$ cat config.mk
export PLATFORM = ihp-sg13g2
export DESIGN_NAME = if_id_stage
export DESIGN_NICKNAME = d
export VERILOG_FILES = /design/src/rtl/mips_pkg.sv /design/src/rtl/pipe_skid_buffer.sv /design/src/rtl/if_id_stage.sv
export SDC_FILE = /design/constraint.sdc
export NUM_CORES = 1
export LEC_CHECK = 0
export BUFFER_PORTS_ARGS = -buffer_cell sg13g2_buf_2
export CAP_MARGIN = 25
export CORE_MARGIN = 20
export CORE_UTILIZATION = 35
export CTS_CLUSTER_DIAMETER = 60
export DETAILED_ROUTE_END_ITERATION = 6
export PLACE_DENSITY = 0.58
export RECOVER_POWER = 50
export SETUP_SLACK_MARGIN = 0.5
export SLEW_MARGIN = 25
export SYNTH_ARGS = -nofsm -noshare
export SYNTH_HDL_FRONTEND = slang
export SYNTH_HIERARCHICAL = 1
export SYNTH_SLANG_ARGS = --single-unit
export TNS_END_PERCENT = 20
$ cat constraint.sdc
create_clock -name clock -period 2.4 [get_ports clock]
set_input_delay 0.12 -clock clock [delete_from_list [all_inputs] [get_ports clock]]
set_output_delay 0.12 -clock clock [all_outputs]
set_load 0.05 [all_outputs]
$ cat src/rtl/mips_pkg.sv
// rtl/mips_pkg.sv - shared MIPS field widths, opcode constants and skid-buffer state type
package mips_pkg;

  localparam int OPCODE_W = 6;
  localparam int REG_W    = 5;
  localparam int SHAMT_W  = 5;
  localparam int FUNCT_W  = 6;
  localparam int IMM_W    = 16;
  localparam int TARGET_W = 26;

  localparam logic [OPCODE_W-1:0] OP_RTYPE = 6'h00;

  typedef enum logic [1:0] {
    EMPTY,
    ONE,
    FULL
  } buf_state_e;

endpackage

$ cat src/rtl/pipe_skid_buffer.sv
// rtl/pipe_skid_buffer.sv - generic two-entry valid/ready skid buffer with synchronous flush
module pipe_skid_buffer
  import mips_pkg::*;
#(
  parameter int PAYLOAD_W = 64
) (
  input  logic                 clock,
  input  logic                 reset_n,
  input  logic                 flush,
  input  logic                 in_valid,
  output logic                 in_ready,
  input  logic [PAYLOAD_W-1:0] in_data,
  output logic                 out_valid,
  input  logic                 out_ready,
  output logic [PAYLOAD_W-1:0] out_data
);

  buf_state_e           state;
  logic [PAYLOAD_W-1:0] head_data;
  logic [PAYLOAD_W-1:0] skid_data;
  logic                 head_valid;
  logic                 skid_valid;
  logic                 accept;
  logic                 consume;

  assign accept    = in_valid && in_ready;
  assign consume   = head_valid && out_ready;
  assign out_valid = head_valid;
  assign out_data  = head_data;

  // in_ready is a register that mirrors !skid_valid, so it stays low in FULL and during reset
  always_ff @(posedge clock or negedge reset_n) begin
    if (!reset_n) begin
      state      <= EMPTY;
      head_data  <= '0;
      skid_data  <= '0;
      head_valid <= 1'b0;
      skid_valid <= 1'b0;
      in_ready   <= 1'b0;
    end else if (flush) begin
      state      <= EMPTY;
      head_valid <= 1'b0;
      skid_valid <= 1'b0;
      in_ready   <= 1'b1;
    end else begin
      case (state)
        EMPTY: begin
          in_ready <= 1'b1;
          if (accept) begin
            head_data  <= in_data;
            head_valid <= 1'b1;
            state      <= ONE;
          end
        end
        ONE: begin
          if (accept && consume) begin
            head_data <= in_data;
          end else if (accept) begin
            skid_data  <= in_data;
            skid_valid <= 1'b1;
            in_ready   <= 1'b0;
            state      <= FULL;
          end else if (consume) begin
            head_valid <= 1'b0;
            state      <= EMPTY;
          end
        end
        FULL: begin
          if (consume) begin
            head_data  <= skid_data;
            skid_valid <= 1'b0;
            in_ready   <= 1'b1;
            state      <= ONE;
          end
        end
        default: begin
          state      <= EMPTY;
          head_valid <= 1'b0;
          skid_valid <= 1'b0;
          in_ready   <= 1'b1;
        end
      endcase
    end
  end

endmodule

$ cat src/rtl/if_id_stage.sv
// rtl/if_id_stage.sv - MIPS IF/ID stage: skid-buffered fetch entries split into fields; IFID_STALL_COUNT_EN adds stallCount
module if_id_stage
  import mips_pkg::*;
#(
  parameter int DATA_W = 32,
  parameter int PC_W   = 32
) (
  input  logic                clock,
  input  logic                reset_n,
  input  logic                inValid,
  output logic                inReady,
  input  logic [DATA_W-1:0]   inInstr,
  input  logic [PC_W-1:0]     inPc,
  input  logic                flush,
  output logic                outValid,
  input  logic                outReady,
  output logic [PC_W-1:0]     outPc,
  output logic [OPCODE_W-1:0] opcode,
  output logic [REG_W-1:0]    rs,
  output logic [REG_W-1:0]    rt,
  output logic [REG_W-1:0]    rd,
  output logic [SHAMT_W-1:0]  shamt,
  output logic [FUNCT_W-1:0]  funct,
  output logic [IMM_W-1:0]    imm16,
  output logic [TARGET_W-1:0] target,
  output logic                isRType
`ifdef IFID_STALL_COUNT_EN
  ,
  output logic [31:0]         stallCount
`endif
);

  logic [PC_W+DATA_W-1:0] head_payload;
  logic [DATA_W-1:0]      instr;
  logic                   head_valid;

  pipe_skid_buffer #(
    .PAYLOAD_W(PC_W + DATA_W)
  ) u_skid (
    .clock    (clock),
    .reset_n  (reset_n),
    .flush    (flush),
    .in_valid (inValid),
    .in_ready (inReady),
    .in_data  ({inPc, inInstr}),
    .out_valid(head_valid),
    .out_ready(outReady),
    .out_data (head_payload)
  );

  assign outValid = head_valid;

  // An empty stage presents an all-zero word, which decodes as a NOP downstream
  assign instr = head_valid ? head_payload[DATA_W-1:0] : '0;
  assign outPc = head_valid ? head_payload[DATA_W +: PC_W] : '0;

  assign opcode  = instr[31:26];
  assign rs      = instr[25:21];
  assign rt      = instr[20:16];
  assign rd      = instr[15:11];
  assign shamt   = instr[10:6];
  assign funct   = instr[5:0];
  assign imm16   = instr[15:0];
  assign target  = instr[25:0];
  assign isRType = head_valid && (opcode == OP_RTYPE);

`ifdef IFID_STALL_COUNT_EN
  always_ff @(posedge clock or negedge reset_n) begin
    if (!reset_n) begin
      stallCount <= '0;
    end else if (head_valid && !outReady && (stallCount != 32'hFFFF_FFFF)) begin
      stallCount <= stallCount + 32'd1;
    end
  end
`endif

endmodule

==> results of run 1 <==
## cell families (layout without fill, tap and decap cells)
group	after synthesis	after routing	share of synthesized area (%)
DFF	132	132	54.5
AOI/OAI and AO/OA	9	9	0.841
buffers and inverters	73	362	8.79
muxes	192	192	29.3
and+or+nand+nor	84	84	6.56
## registers in the layout, indices dropped and copies added (netlist names)
signal	cells
u_skid/in_ready	1
u_skid/out_data	64
u_skid/out_valid	1
u_skid/skid_data	64
u_skid/state	2
## area by class of cell
class,count,area share [%]
clock buffers,49,9.73
flip-flops and latches,132,41.8
inverters,2,0.0704
multi-input cells,285,28.1
repair buffers,307,20.1
clock inverters,4,0.141
## path summary, 6_finish.rpt
| kind | from | endpoint | slack, ns | depth (start not counted) |
|---|---|---|---|---|
| max | u_skid/in_ready | u_skid/skid_data[38] | 0.50 | 6 |
| min | inValid | u_skid/in_ready | 0.06 | 4 |
| max reg2reg | u_skid/in_ready | u_skid/skid_data[38] | 0.50 | 6 |
| min reg2reg | u_skid/out_data[20] | u_skid/out_data[20] | 0.31 | 1 |
| max in group asynchronous | reset_n | u_skid/out_data[17] | 1.18 | 5 |
| min in group asynchronous | reset_n | u_skid/out_data[44] | 0.43 | 2 |
## power groups by stage
stage               clock, mW  sequential, mW  combinational [mW]
finish                   2.77            4.28                1.57
global route             2.92            4.34                1.68
CTS                      2.81            4.28                1.61
detailed placement          0            4.29                1.53
global placement            0            4.28                1.51
floorplan                   0            4.21                1.24
## metrics by stage
| step | util [%] | power, mW | cell area (µm²) | hold WS, ns |
|---|---|---|---|---|
| floorplan | - | 5.44 | 11900 | 0.173 |
| global placement | 38.7 | 5.79 | 12900 | 0.302 |
| detailed placement | 38.7 | 5.83 | 12900 | 0.307 |
| CTS | 46.6 | 8.69 | 15500 | 0.0343 |
| global route | 46.3 | 8.94 | 15500 | 0.0712 |
| finish | 46.3 | 8.62 | 15500 | 0.0601 |
## timing repair
action                     CTS  global route
gates resized for setup      1             2
hold buffers                67             0
hold endpoints to repair    72             0
setup endpoints to repair    9             9
## worst max-delay path, delay by kind of cell (launching register included)
family / cells / cell delay [ns]
multiplexers: 1 / 0.21
flip-flops: 1 / 0.22
buffers and inverters: 2 / 0.63
AND/OR/NAND/NOR: 3 / 0.71
## cells in the mapped netlist
cell type | number | area (µm²)
o21ai_1 | 1 | 9.07
nand2_1 | 3 | 21.8
nor3_1 | 1 | 9.07
and2_1 | 65 | 590
nor2_1 | 3 | 21.8
a21oi_1 | 4 | 36.3
buf_8 | 13 | 307
a21o_1 | 2 | 25.4
or2_1 | 3 | 27.2
buf_2 | 1 | 9.07
nor3_2 | 1 | 16.3
inv_1 | 2 | 10.9
nand3b_1 | 1 | 12.7
a221oi_1 | 1 | 14.5
buf_4 | 5 | 72.6
buf_1 | 45 | 327
mux2_1 | 192 | 3480
and3_1 | 1 | 12.7
nor4_2 | 1 | 21.8
a21oi_2 | 1 | 14.5
nand3_1 | 2 | 18.1
nand2b_1 | 3 | 27.2
buf_16 | 7 | 318
dfrbpq_1 | 132 | 6470
## metal layers
metal	wire length (µm)	global-route usage (%)
Metal4	270	0
Metal5	0	0
Metal2	12300	14.9
Metal3	11800	11.3
==> results.ini, run 1 <==
[outcome]
status=finished with violations
violations=max-fanout violations

[critical_path]
path_cells=nand2_1 -> or2_1 -> nor3_1 -> buf_1 -> buf_1 -> mux2_1
slowest_stage=nor3_1
required_ns=2.64
cp.arrival_ns=2.14
critPathMaxStageDelay_ns=0.42
path_common_cell=buf_1
path_max_fanout=8
worstSetupPathType=reg2reg
end_kind=flop
start_kind=flop

[placement]
place_ws_ns=0.751
dp_cells=659
place_hpwl_um=18700
gp_congestion=0.610
io_buffers=177

[sta]
slew_viol_final=0
clock.fmax_mhz=527
finalWorstSetupSlack_ns=0.502
skew_ns=0.00649
min_period_over_period_pct=79.1
rsz0062_at_grt=false
worst_pin_slew_ns=0.534
finalSetupTns_ns=0
slew_headroom_pct=78.7
final-hold-violation-count=0
layout_min_cycle_time_ns=1.90
setup_viol=0
drv_fanout=1

[drt]
via_per_inst=5.71
num_vias=4447
dr.pass1.iters=4
drt_iter0_markers=158
wl_um=24400
drtAntennaViolNets=0
drc=0
wl_per_cell_um=31.4

[finish]
syn2layout_area_growth_pct=30.2
multi_input_area_mm2=0.00435
diodes=0
nets=846
seqCellArea_mm2=0.00647
nFillCells=1867
final_layout_size_suffix_gt1_share_pct=25.5
layout_common_cells=192 x mux2_1, 149 x buf_2, 132 x dfrbpq_1
stdcell_count=779
layout_commonest_cell=mux2_1

[synthesis]
avgSynthCellArea_um2=24.2
synth-seq-cells=132
synth_nets=559
synth_cells=490
synthesis.area_mm2=0.0119
yosysUniqueCellTypes=24
yosysSeqAreaShare_pct=54.5
yosys_warnings=4

[pwr]
comb_power_share_pct=18.2
ir_worst_vdd_mv=4.03
powerDensity_mw_per_mm2=558
swShare_pct=21.9
p_int_mw=6.73
leakagePower_nw=1260
p_switching_mw=1.89
power_frac_seq_pct=49.6
p_clk_share_pct=32.2

[global_route]
grt-ovfl-total=0
grt_use_total_pct=6.46
grt_pass1_wl_um=37000
antenna_found_initial=0
grt_max_degree=17
grt_pass1_vias=5115

[die]
dieArea_mm2=0.0503
dieWidth_um=224
die_y_um=224
io_pins=178
num_tap_cells=0
placementRows=48
core_area_mm2=0.0334
start_util_pct=35.6

[clock_tree]
cts_tree=done
postCtsSetupRepairBufs=0
h-tree-depth=5
clkLatencyLatePin_ns=0.37
cts_root_buf=buf_8
cts_buffers=49
cts.sinks=132
cts.clk_slew.worst_paths_ns=0.03
cts.path.max_buffers=3

[hold_path]
hp-class=in2reg

[job]
max_cap_viol_count=0

(Power assumes the default switching activity.)
==> run 2, diff against run 1 <==
--- a/config.mk
+++ b/config.mk
@@ -11,7 +11,7 @@
 export CORE_UTILIZATION = 35
 export CTS_CLUSTER_DIAMETER = 60
 export DETAILED_ROUTE_END_ITERATION = 6
-export PLACE_DENSITY = 0.58
+export PLACE_DENSITY = 0.6
 export RECOVER_POWER = 50
 export SETUP_SLACK_MARGIN = 0.5
 export SLEW_MARGIN = 25
==> constraint.sdc (replaced) <==
create_clock -name clock -period 1.6 [get_ports clock]
set_input_delay 0.08 -clock clock [delete_from_list [all_inputs] [get_ports clock]]
set_output_delay 0.08 -clock clock [all_outputs]
set_load 0.05 [all_outputs]
==> run 2 against run 1 <==
Effect of this change: the run still ends with max-fanout violations unresolved; critical path type unchanged; non-clock buffer count is 28 higher; first-iteration DRC count increased by 4.4%; combinational power rose by 85%; routed wire length up 6.0%; design area is 11% higher; hold slack lost 0.0019 ns; critical path depth is 1 higher.
==> results.ini, run 2 (synthesis results as in run 1) <==
[sta]
finalWorstSetupSlack_ns=0.240
rsz0062_at_grt=true
finalSetupTns_ns=0
setup_viol=0
slew_headroom_pct=90.2
worst_pin_slew_ns=0.245
final-hold-violation-count=0
slew_viol_final=0
whs_ns=0.0582
layout_min_cycle_time_ns=1.36
min_period_over_period_pct=85.0
skew_ns=0.00552
drv_fanout=1
clock.fmax_mhz=735

[die]
num_tap_cells=0
core_area_mm2=0.0334
placementRows=48
dieWidth_um=224
io_pins=178
die_y_um=224
dieArea_mm2=0.0503
start_util_pct=35.6

[drt]
via_per_inst=5.67
drt_iter0_markers=165
drc=0
wl_per_cell_um=32.1
dr.pass1.iters=5
num_vias=4575
drtAntennaViolNets=0
wl_um=25900

[hold_path]
holdPathStages=4
hp-class=in2reg

[clock_tree]
cts_tree=done
cts_buffers=49
cts.path.max_buffers=3
cts.sinks=132
cts.clk_slew.worst_paths_ns=0.03
cts_root_buf=buf_8
clkLatencyLatePin_ns=0.37
h-tree-depth=5

[pwr]
p_clk_share_pct=30.9
powerDensity_mw_per_mm2=789
ir_worst_vdd_mv=12.5
power_frac_seq_pct=47.6
p_int_mw=10.6
p_switching_mw=2.96
swShare_pct=21.9
comb_power_share_pct=21.5
leakagePower_nw=1220

[placement]
gp_congestion=0.608
io_buffers=177
place_ws_ns=0.282
place_hpwl_um=18300

[critical_path]
reg2reg_slack_ns=0.24
path_common_cell=buf_1
worstSetupPathType=reg2reg
critPathMaxStageDelay_ns=0.24
path_max_fanout=6
cp_num_cells=7
crit_buf_inv=4
required_ns=1.85
slowest_stage=dfrbpq_1
end_kind=flop
r2r.worst_path.cells=7
path_cells=buf_1 -> buf_1 -> and2_1 -> nor3_1 -> buf_8 -> buf_1 -> mux2_1
cp.arrival_ns=1.61
start_kind=flop
crit_family=buffers and inverters

[global_route]
grt-ovfl-total=0
grt_pass1_vias=5275
grt_pass1_wl_um=39100
grt_max_degree=17
antenna_found_initial=0
grt_use_total_pct=6.88

[finish]
syn2layout_area_growth_pct=44.3
diodes=0
nets=874
post-route-util_pct=51.3
layout_common_cells=192 x mux2_1, 130 x dfrbpq_1, 111 x buf_2
layout_commonest_cell=mux2_1
final_layout_size_suffix_gt1_share_pct=33.0

[job]
max_cap_viol_count=0

[outcome]
violations=max-fanout violations
status=finished with violations

## run 2: path summary, 6_finish.rpt
path	from	endpoint
max	u_skid/out_valid	u_skid/skid_data[9]
min	inValid	u_skid/in_ready
max reg2reg	u_skid/out_valid	u_skid/skid_data[9]
min reg2reg	u_skid/skid_data[48]	u_skid/skid_data[48]
max in group asynchronous	reset_n	u_skid/skid_data[1]
min in group asynchronous	reset_n	u_skid/skid_data[39]
## run 2: layout make-up
class                   count  area [µm²]
fillers                  1709       16200
flip-flops and latches    132        6470
repair buffers            335        4730
multi-input cells         285        4390
clock buffers              49        1500
clock inverters             4        21.8
inverters                   2        10.9
## run 2: tightest hold or removal path, cell delays in order
cell and delay, ns:
buf_2 0.08, nand2_1 0.05, a21oi_1 0.09, o21ai_1 0.08
## run 2: metrics by stage
step                      total power [mW]  instance area (µm²)  cells
final                                 13.5                17100    807
after global routing                  14.0                17100    807
after CTS                             13.5                16800    795
after detailed placement              8.76                13000    669
after global placement                8.70                13000    669
after floorplan                       8.16                11900    490
## run 2: timing repair
action	4_1_cts	5_1_grt
gates resized for setup	177	47
hold buffers	66	0
setup buffers	7	12
cloned	0	0
endpoints found under the hold margin	120	0
pin swaps	5	6
endpoints found under the setup margin	232	234
## run 2: power by group through the flow
stage | combinational (mW) | sequential [mW] | clock, mW
floorplan | 1.85 | 6.31 | 0
finish | 2.90 | 6.43 | 4.18
detailed placement | 2.30 | 6.46 | 0
global route | 3.07 | 6.54 | 4.40
CTS | 2.84 | 6.44 | 4.23
global placement | 2.27 | 6.43 | 0
## run 2: layer usage
layer   vias up  GRT usage (%)  wire [µm]
Metal5        -              0          0
Metal1     2404              -          -
Metal2     2123           16.8      13900
Metal4        0          0.139        304
Metal3       48           11.1      11700
==> run 3, diff against run 2 <==
--- a/config.mk
+++ b/config.mk
@@ -11,7 +11,7 @@
 export CORE_UTILIZATION = 35
 export CTS_CLUSTER_DIAMETER = 60
 export DETAILED_ROUTE_END_ITERATION = 6
-export PLACE_DENSITY = 0.6
+export PLACE_DENSITY = 0.58
 export RECOVER_POWER = 50
 export SETUP_SLACK_MARGIN = 0.5
 export SLEW_MARGIN = 25
==> constraint.sdc (replaced) <==
create_clock -name clock -period 1.3 [get_ports clock]
set_input_delay 0.065 -clock clock [delete_from_list [all_inputs] [get_ports clock]]
set_output_delay 0.065 -clock clock [all_outputs]
set_load 0.05 [all_outputs]
==> run 3 against run 2 <==
Effect of this change: design area is 0.33% higher; largest power group unchanged; the flow still finishes with violations (max-fanout violations); non-clock buffer count stayed put; cell count stayed put; setup slack worse by 0.17 ns; critical path type unchanged; die area stayed put; register-to-register slack worse by 0.17 ns; hold slack worse by 0.022 ns; critical path depth is 1 lower; count of clock-buffer cells in the layout stayed put; clock power is 23% higher; utilization is 0.17 points higher; clock skew is 0.013 ns higher.
==> results.ini, run 3 (synthesis results as in run 1) <==
[sta]
finalSetupTns_ns=0
drv_fanout=1
rsz0062_at_grt=true
worst_pin_slew_ns=0.250
slew_viol_final=0
slew_headroom_pct=90.0
skew_ns=0.0187
setup_viol=0
clock.fmax_mhz=811
min_period_over_period_pct=94.9
final-hold-violation-count=0
whs_ns=0.0359
layout_min_cycle_time_ns=1.23

[critical_path]
r2r_start=u_skid/state[1]
path_max_fanout=7
start_kind=flop
reg2reg_slack_ns=0.07
cp.arrival_ns=1.49
worstReg2RegEnd=u_skid/out_data[24]
end_kind=flop
worstSetupPathType=reg2reg
required_ns=1.56
r2r.worst_path.cells=6

[drt]
num_vias=4530
via_per_inst=5.61
dr_wl_metal3_um=11700
drc=0
dr.pass1.iters=4
wl_per_cell_um=30.9
drt_iter0_markers=131
wl_um=24900
dr_wl_metal4_um=184
drt-metal2-wl_um=13000
drtAntennaViolNets=0

[die]
die_y_um=224
io_pins=178
dieWidth_um=224
num_tap_cells=0
start_util_pct=35.6
placementRows=48
dieArea_mm2=0.0503
core_area_mm2=0.0334

[clock_tree]
cts.sinks=132
cts.clk_slew.worst_paths_ns=0.03
clkLatencyLatePin_ns=0.38
cts_root_buf=buf_8
cts.path.max_buffers=3
cts_buffers=49
cts_tree=done
h-tree-depth=5

[global_route]
grt_max_degree=17
grt-ovfl-total=0
grt_pass1_wl_um=37900
grt_use_total_pct=6.59
grt_pass1_vias=5219
antenna_found_initial=0

[finish]
fin_area_mm2=0.0172
stdcell_count=807
syn2layout_area_growth_pct=44.7
layout_commonest_cell=mux2_1
diodes=0
nets=874
post-route-util_pct=51.5
nFillCells=1745
seqCellArea_mm2=0.00647
final_layout_size_suffix_gt1_share_pct=34.8
multi_input_area_mm2=0.00439
layout_common_cells=192 x mux2_1, 129 x dfrbpq_1, 128 x buf_2

[placement]
post_dp_cell_area_mm2=0.0132
dp_cells=668
gp_congestion=0.608
io_buffers=177
place_hpwl_um=18200

[pwr]
leakagePower_nw=1210
powerDensity_mw_per_mm2=966
ir_worst_vdd_mv=11.5

[hold_path]
min_from=inValid
holdPathStages=4
min_to=u_skid/in_ready
hp-class=in2reg

[job]
max_cap_viol_count=0

[outcome]
violations=max-fanout violations
status=finished with violations

## run 3: cell count changes in the layout (fill, tap and decap cells not counted), sizes merged
cell         change
dlygate4sd3      +1
buf              -1
## run 3: worst max path at each step
stage                           startpoint  cells after the start                  end
after CTS                 u_skid/out_valid                      5              isRType
after global routing      u_skid/out_valid                      7  u_skid/out_data[24]
after floorplan            u_skid/in_ready                      6  u_skid/out_data[28]
final                      u_skid/state[1]                      6  u_skid/out_data[24]
after detailed placement   u_skid/state[1]                      6  u_skid/out_data[24]
after global placement     u_skid/state[1]                      6  u_skid/out_data[34]
## run 3: metal layers
metal	global-route usage (%)	part of all wire (%)	vias to the layer above
Metal1	-	-	2399
Metal2	15.5	52	2093
Metal3	11.2	47	38
Metal4	0	0.74	0
Metal5	0	0	-
## run 3: through the flow
stage	setup slack, ns	power, mW
floorplan	0.191	10.0
global placement	0.0989	10.7
detailed placement	0.0214	10.8
CTS	0.134	16.7
global route	0.0557	17.2
finish	0.0667	16.6
## run 3: area by class of cell
class                           instances  area share (%)
Clock buffer                           49            8.75
Multi-Input combinational cell        285            25.6
Inverter                                2          0.0634
Sequential cell                       132            37.7
Timing Repair Buffer                  335            27.8
Clock inverter                          4           0.127
## run 3: critical path, cell delays in order (launching register included)
cell      delay, ns
dfrbpq_2       0.19
nand3b_1       0.17
a21o_1         0.17
a21oi_2        0.13
buf_8          0.13
buf_2          0.15
mux2_1         0.19
## run 3: timing repair
action / in CTS / in global routing
hold buffers: 67 / 0
hold endpoints to repair: 124 / 0
resized for setup: 174 / 27
pin swaps: 6 / 5
setup buffers: 16 / 3
endpoints found under the setup margin: 239 / 241
## run 3: power by group
part,internal (mW),switching (mW),total (mW)
Sequential,7.41,0.503,7.92
Clock,3.65,1.49,5.14
Combinational,1.92,1.62,3.54
